<file path="config.mk">
export PLATFORM = ihp-sg13g2
export DESIGN_NAME = decode_queue
export DESIGN_NICKNAME = d
export VERILOG_FILES = /design/src/rtl/decode_queue.sv
export SDC_FILE = /design/constraint.sdc
export NUM_CORES = 1
export LEC_CHECK = 0
export BUFFER_PORTS_ARGS = -buffer_cell sg13g2_buf_2
export CAP_MARGIN = 20
export CORE_MARGIN = 20
export CORE_UTILIZATION = 50
export DETAILED_ROUTE_END_ITERATION = 8
export PLACE_DENSITY = 0.75
export SLEW_MARGIN = 20
export SYNTH_ARGS = -nofsm -noshare
export SYNTH_HDL_FRONTEND = slang
export SYNTH_SLANG_ARGS = --single-unit
</file>
<file path="constraint.sdc">
create_clock -name clk -period 5.2 [get_ports clk]
set_clock_uncertainty 0.1 [all_clocks]
set_input_delay 1.04 -clock clk [delete_from_list [all_inputs] [get_ports clk]]
set_output_delay 1.04 -clock clk [all_outputs]
set_load 0.1 [all_outputs]
</file>
<file path="src/rtl/decode_queue.sv">
// decode_queue: buffered RV32I/M decode stage between fetch and issue.
// Fetch pushes {instr, pc} into a FIFO; the decoded head is registered.
//
// Ports:
//   clk, rst_n, flush         clock, async active-low reset, sync flush
//   in_valid/in_ready         fetch handshake, D_instruction, D_pc
//   out_valid/out_ready       issue handshake for the decoded bundle
//   D_count                   FIFO occupancy
//   D_* / is_* / illegal      registered decode results
module decode_queue #(
  parameter int ADDRESS_SIZE     = 32,
  parameter int REG_ADDRESS_SIZE = 5,
  parameter int DEPTH            = 4,
  parameter bit ENABLE_MUL       = 1'b1
) (
  input  logic                        clk,
  input  logic                        rst_n,
  input  logic                        flush,
  input  logic                        in_valid,
  output logic                        in_ready,
  input  logic [ADDRESS_SIZE-1:0]     D_instruction,
  input  logic [ADDRESS_SIZE-1:0]     D_pc,
  output logic                        out_valid,
  input  logic                        out_ready,
  output logic [$clog2(DEPTH):0]      D_count,
  output logic [REG_ADDRESS_SIZE-1:0] D_addr_r1,
  output logic [REG_ADDRESS_SIZE-1:0] D_addr_r2,
  output logic [REG_ADDRESS_SIZE-1:0] D_dest,
  output logic [2:0]                  D_funct3,
  output logic                        D_We,
  output logic                        D_op,
  output logic [ADDRESS_SIZE-1:0]     D_immediate,
  output logic                        D_Ie,
  output logic                        D_b,
  output logic                        D_jalr,
  output logic [ADDRESS_SIZE-1:0]     D_bTarget,
  output logic [ADDRESS_SIZE-1:0]     D_link,
  output logic                        is_mul,
  output logic                        is_alu,
  output logic                        is_mem,
  output logic                        illegal
);

  localparam int AW = ADDRESS_SIZE;
  localparam int RW = REG_ADDRESS_SIZE;
  localparam int PW = $clog2(DEPTH);
  localparam int CW = PW + 1;

  typedef struct packed {
    logic [RW-1:0] r1;
    logic [RW-1:0] r2;
    logic [RW-1:0] dest;
    logic [2:0]    f3;
    logic          we;
    logic          op;
    logic [AW-1:0] imm;
    logic          ie;
    logic          b;
    logic          jalr;
    logic [AW-1:0] tgt;
    logic [AW-1:0] link;
    logic          mul;
    logic          alu;
    logic          mem;
    logic          ill;
  } dec_t;

  logic [AW-1:0] mem_instr [DEPTH];
  logic [AW-1:0] mem_pc    [DEPTH];
  logic [PW-1:0] wr_ptr;
  logic [PW-1:0] rd_ptr;
  logic [CW-1:0] count;
  logic          push;
  logic          pop;
  logic          empty;

  assign in_ready = (count != CW'(DEPTH));
  assign empty    = (count == '0);
  assign push     = in_valid && in_ready && !flush;
  assign pop      = !empty && (!out_valid || out_ready) && !flush;
  assign D_count  = count;

  always_ff @(posedge clk) begin
    if (push) begin
      mem_instr[wr_ptr] <= D_instruction;
      mem_pc[wr_ptr]    <= D_pc;
    end
  end

  // Pointers wrap naturally since DEPTH is a power of two.
  always_ff @(posedge clk or negedge rst_n) begin
    if (!rst_n) begin
      wr_ptr <= '0;
      rd_ptr <= '0;
      count  <= '0;
    end else if (flush) begin
      wr_ptr <= '0;
      rd_ptr <= '0;
      count  <= '0;
    end else begin
      if (push) wr_ptr <= wr_ptr + 1'b1;
      if (pop)  rd_ptr <= rd_ptr + 1'b1;
      unique case ({push, pop})
        2'b10:   count <= count + 1'b1;
        2'b01:   count <= count - 1'b1;
        default: count <= count;
      endcase
    end
  end

  logic [AW-1:0] h;
  logic [AW-1:0] hp;
  logic [AW-1:0] i_imm;
  logic [AW-1:0] s_imm;
  logic [AW-1:0] b_imm;
  logic [AW-1:0] j_imm;
  logic [AW-1:0] u_imm;
  logic [6:0]    opc;
  logic op_rr, op_ir, op_lr, op_sr;
  logic op_br, op_jal, op_jalr;
  logic op_lui, op_auipc;
  dec_t dec;
  dec_t dq;

  assign h   = mem_instr[rd_ptr];
  assign hp  = mem_pc[rd_ptr];
  assign opc = h[6:0];

  assign i_imm = {{(AW-12){h[31]}}, h[31:20]};
  assign s_imm = {{(AW-12){h[31]}}, h[31:25], h[11:7]};
  assign b_imm = {{(AW-13){h[31]}}, h[31], h[7],
                  h[30:25], h[11:8], 1'b0};
  assign j_imm = {{(AW-21){h[31]}}, h[31], h[19:12],
                  h[20], h[30:21], 1'b0};
  assign u_imm = {h[31:12], 12'b0};

  assign op_rr    = (opc == 7'b0110011);
  assign op_ir    = (opc == 7'b0010011);
  assign op_lr    = (opc == 7'b0000011);
  assign op_sr    = (opc == 7'b0100011);
  assign op_br    = (opc == 7'b1100011);
  assign op_jal   = (opc == 7'b1101111);
  assign op_jalr  = (opc == 7'b1100111);
  assign op_lui   = (opc == 7'b0110111);
  assign op_auipc = (opc == 7'b0010111);

  always_comb begin
    dec      = '0;
    dec.r1   = h[19:15];
    dec.r2   = h[24:20];
    dec.dest = h[11:7];
    dec.f3   = h[14:12];
    dec.link = hp + AW'(4);
    unique case (1'b1)
      op_rr: begin
        dec.we  = 1'b1;
        dec.op  = h[30];
        dec.mul = h[25];
        dec.ill = h[25] && !ENABLE_MUL;
      end
      op_ir: begin
        dec.we  = 1'b1;
        dec.ie  = 1'b1;
        dec.imm = i_imm;
      end
      op_lr: begin
        dec.we  = 1'b1;
        dec.ie  = 1'b1;
        dec.imm = i_imm;
        dec.mem = 1'b1;
      end
      op_sr: begin
        dec.ie  = 1'b1;
        dec.imm = s_imm;
        dec.mem = 1'b1;
      end
      op_br: begin
        dec.op  = 1'b1;
        dec.imm = b_imm;
        dec.b   = 1'b1;
        dec.tgt = hp + b_imm;
      end
      op_jal: begin
        dec.we  = 1'b1;
        dec.imm = j_imm;
        dec.b   = 1'b1;
        dec.tgt = hp + j_imm;
      end
      op_jalr: begin
        dec.we   = 1'b1;
        dec.ie   = 1'b1;
        dec.imm  = i_imm;
        dec.b    = 1'b1;
        dec.jalr = 1'b1;
      end
      op_lui: begin
        dec.we  = 1'b1;
        dec.ie  = 1'b1;
        dec.imm = u_imm;
      end
      op_auipc: begin
        // AUIPC result rides in the target field, not a branch.
        dec.we  = 1'b1;
        dec.ie  = 1'b1;
        dec.imm = u_imm;
        dec.tgt = hp + u_imm;
      end
      default: dec.ill = 1'b1;
    endcase
    if (dec.dest == '0) dec.we = 1'b0;
    dec.alu = !dec.mul && !dec.mem && !dec.ill;
  end

  always_ff @(posedge clk or negedge rst_n) begin
    if (!rst_n) begin
      out_valid <= 1'b0;
      dq        <= '0;
    end else if (flush) begin
      out_valid <= 1'b0;
    end else if (pop) begin
      out_valid <= 1'b1;
      dq        <= dec;
    end else if (out_ready) begin
      out_valid <= 1'b0;
    end
  end

  assign D_addr_r1   = dq.r1;
  assign D_addr_r2   = dq.r2;
  assign D_dest      = dq.dest;
  assign D_funct3    = dq.f3;
  assign D_We        = dq.we;
  assign D_op        = dq.op;
  assign D_immediate = dq.imm;
  assign D_Ie        = dq.ie;
  assign D_b         = dq.b;
  assign D_jalr      = dq.jalr;
  assign D_bTarget   = dq.tgt;
  assign D_link      = dq.link;
  assign is_mul      = dq.mul;
  assign is_alu      = dq.alu;
  assign is_mem      = dq.mem;
  assign illegal     = dq.ill;

endmodule
</file>
**Word-level counts from Yosys, hierarchy flattened**

Memories as Yosys holds them, arrays and structs flattened.
Index checks and enable logic that the tools add are counted.
Widths: inputs -> output; s select.

- Add/sub/neg operators: 8
- Equality and inequality tests: 12
- Multiplexer cells: 22
- Bitwise gates (word level): 1
- Reduce and logical (&&, ||, !) cells: 26

Operators with widths:

| kind | count |
|---|---|
| $pmux 32 s5 | 1 |
| $add 32x32->32 | 3 |
| $pmux 32 s3 | 1 |
| $add 32x3->32 const B | 1 |
| $eq 7x6->1 const B | 3 |
| $eq 7x7->1 const B | 3 |
| $eq 7x5->1 const B | 2 |
| $mux 1 | 13 |
| $reduce_or 9->1 | 1 |
| $mux 2 | 4 |
| $eq 7x2->1 const B | 1 |
| $reduce_or 7->1 | 1 |
| $logic_and 1x1->1 | 6 |
| $pmux 3 s2 | 1 |
| $reduce_bool 3->1 | 2 |
| $reduce_or 3->1 | 2 |
| $reduce_or 6->1 | 1 |
| $logic_not 1->1 | 5 |
| $logic_not 5->1 | 1 |
| $add 2x1->2 const B | 2 |
| $reduce_bool 2->1 | 2 |
| $reduce_or 2->1 | 2 |
| $add 3x1->3 const B | 1 |
| $logic_not 3->1 | 1 |
| other kinds (9) | 9 |

- Bits in registers: 131
- Bits in writable memories: 256
- Input port bits: 69
- Output and inout port bits: 128
- Word-level logic and storage cells: 91
- Memories kept: 2

Memories:

| name | words | width | read ports | clocked after Yosys merged registers in | write ports | RTL line | RTL |
|---|---|---|---|---|---|---|---|
| mem_instr | 4 | 32 | 1 | 0 | 1 | 68 | `logic [AW-1:0] mem_instr [DEPTH];` |
| mem_pc | 4 | 32 | 1 | 0 | 1 | 69 | `logic [AW-1:0] mem_pc [DEPTH];` |

**Logic depth before layout (Yosys ltp)**

- Depth after elaboration: 7
- Depth in mapped cells: 22
- Mapped depth without buffers: 14

**Worst setup path after synthesis**

No wires, ideal clock.

- Path type: reg-to-reg
- Start: register rd_ptr[0]
- End: register dq (netlist bit D_bTarget[27])
- Library setup time: 0.126 ns
- Arrival: 2.547 ns
- Data required time: 4.974 ns
- Slack: 2.427 ns
- Cell stages (with the launch flop): 22
- Path buffers: 7
- Period minus slack after synthesis: 2.773 ns
- Cells stage by stage: dfrbpq_1 > buf_16 > buf_16 > mux4_1 > buf_4 > nand3b_1 > buf_2 > or3_1 > buf_2 > buf_8 > mux2_2 > nand2_1 > a221oi_1 > a221oi_1 > nand3b_1 > a21oi_2 > a21o_1 > buf_8 > a22oi_1 > a21o_1 > mux2_1 > mux2_1

- Cells in the longest elaborated chain, start to end: 3
- Elaborated cells between the ends (all ways): 9
- Those cells by class: add/sub (3); eq/ne (3); mux (1); memory (2)

RTL lines:

| what | RTL line | RTL |
|---|---|---|
| from (decl) | 71 | `logic [PW-1:0] rd_ptr;` |
| from (signal assigned) | 102 | `if (pop) rd_ptr <= rd_ptr + 1'b1;` |
| $mem_v2 4x32 (on tied branches) | n/a |  |
| $add 32x32->32 (tied with other cells) | 206 | `dec.tgt = hp + u_imm;` |
| $pmux 32 s3 * | 154 | `unique case (1'b1)` |
| to (signal assigned) | 217 | `dq <= '0;` |
| to (signal assigned) | 222 | `dq <= dec;` |
| to (decl) | 123 | `dec_t dq;` |

Every way passes the cells marked *; elsewhere a longest branch is shown, timed or not.
A chain may end at the register's enable or synchronous reset.

**Final worst setup path**

- Start: register rd_ptr[0]
- End: register dq (netlist bit D_bTarget[28])

The elaborated chain is that of the path after synthesis.

==> results.txt <==
Outcome -> complete, no violations
Sequential fraction of the synthesis area -> 51.6%
Final clock period utilization by the worst path -> 75.9%
P_leak -> 2180 nW
Clock-pin slew on the worst setup and hold paths -> 30 ps
Pre-CTS setup slack -> 1330 ps
Fill count -> 3630
Critical path required time -> 5310 ps
GP Congestion -> 0.522
Final setup viols -> 0
P&R area growth vs syn -> 15.3%
#FFs+latches synth -> 387
Min Tclk post-route -> 3950 ps
Most used cell, CP -> buf_1
Primary FF master, synth -> dfrbpq_1
CTS tree -> built
Gr ovfl total -> 0
Num CTS Buffers -> 58
Final HPWL DP -> 62200 um
WS Path Type -> reg -> reg
Largest family of logic cells by synthesized area -> multiplexers
Largest net degree at the start of global routing -> 9
Final Hold Vio Count -> 0
Post-CTS setup buffers -> 0
Crit path launch -> rd_ptr[0]
CP Max Fanout -> 8
CTS resizes -> 0
H-tree levels -> 3
Floorplan row count -> 71
Setup repair after global routing missed its margin -> false
Peak supply drop -> 6.68 mV
Slew of the pin with the lowest slew margin -> 1050 ps
Final Worst Setup Slack -> 1250 ps
Clock insertion delay at the later pin of the skew report -> 350 ps
Die Span X -> 311 um
Synth Warn # -> 1
Antenna violations before repair -> 0
Core area -> 0.0727 sq mm
Port Buffers -> 196
PwrDens -> 307 mW/mm^2
Cell Area, Synth -> 0.0368 sq mm
Clock Tree Buf Depth -> 3
Worst Setup End Kind -> flop
Hold Crit Class -> reg -> reg
Die ar. -> 0.0968 sq mm
Initial Utilization -> 50.6%
FF-to-FF Start -> rd_ptr[0]
Hold_buf cts -> 0
Residual DRC -> 0
Xor and xnor area share after synthesis -> 4.46%
Synth cell types -> 42
Simple logic cell fraction of the synthesized area -> 9.51%
Root buffer cell -> buf_8
Max-cap check violation count -> 0
Placed Area -> 0.0396 sq mm
Vias -> 14600
Final ANT Viol Nets -> 0
Fmax -> 253 MHz
Post-Syn Area per Cell -> 20.7 sq um
TNS Setup -> 0 ps
Drt first pass iters -> 4
N_diodes -> 0
Post-synthesis mux area share -> 20.6%
Share of cells above drive strength 1 -> 12.4%
Slew margin rel. -> 58.1%
Clock sinks -> 387
Layout Nets -> 2334
Compound-Gate Fraction of Synth Area -> 7.61%
HP Start -> D_link[29]
1st-iter DRT viols -> 933
Number of global-route vias before repair -> 15000
CP arrival -> 4060 ps
Worst Setup Start Kind -> flop
Post-route cell area -> 0.0424 sq mm
GRT Overall Usage -> 10.3%
# Taps -> 0
Max-slew violations -> 0
First-pass GRT wire length -> 116000 um
Worst path max stage delay -> 410 ps
Num ports -> 197
Drt via density -> 6.41
Post-Syn Instances -> 1777
WL/cell -> 34.5 um
WL final -> 78500 um
Crit path cell chain -> buf_1 -> mux4_1 -> nand3b_1 -> or3_1 -> buf_1 -> buf_1 -> mux2_2 -> nand2_1 -> a221oi_1 -> a221oi_1 -> nand3b_1 -> a21oi_2 -> a21o_1 -> buf_1 -> mux2_1 -> xnor2_1 -> a22oi_1 -> o21ai_1
Die H -> 311 um
Max-fanout violation count -> 0
CP max stage cell -> mux4_1
## Yosys cell counts (17+ instances only)
cell / n / area, sq um
nand2_1: 157 / 1140
mux2_1: 287 / 5210
xor2_1: 30 / 435
buf_1: 116 / 842
mux4_1: 62 / 2360
o21ai_1: 131 / 1190
buf_4: 17 / 247
a22oi_1: 42 / 456
buf_8: 18 / 425
a221oi_1: 22 / 319
nor3_1: 22 / 200
a21oi_1: 52 / 472
a21o_1: 24 / 305
xnor2_1: 83 / 1200
buf_2: 36 / 327
nor2_1: 76 / 552
and2_1: 29 / 263
inv_1: 46 / 250
nand3_1: 36 / 327
dfrbpq_1: 387 / 19000
## layout by cell type (no fill, tap or decap), types with 22 or more instances in the layout
cell        n
nor3_1     22
a21oi_1    52
o21ai_1   131
buf_1     166
a21o_1     24
buf_16     57
tiehi     256
a22oi_1    42
buf_2     198
xnor2_1    83
mux2_1    287
xor2_1     30
and2_1     29
nand2_1   157
inv_1      46
a221oi_1   22
mux4_1     62
dfrbpq_1  387
nand3_1    36
nor2_1     76
## report_power, final
part / internal (mW) / total (mW) / switching (mW)
clock: 1.71 / 2.59 / 0.881
combinational: 1.73 / 4.86 / 3.13
sequential: 5.24 / 5.58 / 0.343
## per-stage QoR
step | util, % | cells | power, mW | hold slack, ps
2_1_floorplan | - | 2032 | 9.52 | 197
3_3_place_gp | 54.5 | 2205 | 10.3 | 173
3_5_place_dp | 54.5 | 2205 | 10.4 | 176
4_1_cts | 58.4 | 2271 | 13.0 | 183
5_1_grt | 58.4 | 2271 | 13.5 | 203
6_report | 58.4 | 2271 | 13.0 | 182
## area by class of cell
cell class	instances	area [sq um]	share of cell area, %
Tie cell	256	1860	4.38
Inverter	47	258	0.608
Multi-Input combinational cell	1151	15500	36.6
Clock buffer	66	2800	6.60
Sequential cell	387	19000	44.7
Timing Repair Buffer	364	3000	7.08
## worst max-delay path: cells and delay by family, from the launching register on
family                    cells  cell delay (ps)
and+or+nand+nor               4              750
muxes                         3              800
buffers and inverters         4              920
DFF                           1              290
xor gates and xnor gates      1               90
AOI/OAI and AO/OA             6              850
## metal layers
layer | vias up | wire (um) | GRT usage, %
Metal5 | - | 10 | 0
Metal4 | 4 | 2920 | 0.467
Metal3 | 380 | 35900 | 16.8
Metal2 | 6874 | 39600 | 24.7
Metal1 | 7310 | - | -
## kinds of logic after synthesis
group,count (synthesis)
AOI/OAI and AO/OA,275
xor gates and xnor gates,113
buffers and inverters,238
DFF,387
muxes,350
other,1
and+or+nand+nor,413
## final timing paths
| path | end | slack, ps | cells after the start |
|---|---|---|---|
| setup / recovery | D_bTarget[28] | 1250 | 18 |
| hold / removal | D_link[29] | 180 | 2 |
| setup reg to reg | D_bTarget[28] | 1250 | 18 |
| hold reg to reg | D_link[29] | 180 | 2 |
| max in group asynchronous | D_immediate[15] | 3080 | 5 |
| min in group asynchronous | D_op | 880 | 1 |
## sequential cells by signal (all words and copies together) (netlist names), 5 cells and up
register     count
D_addr_r1        5
D_addr_r2        5
D_bTarget       32
D_dest           5
D_immediate     32
D_link          32
mem_instr      128
mem_pc         128
Note: power is estimated with default switching activity, not from simulation.
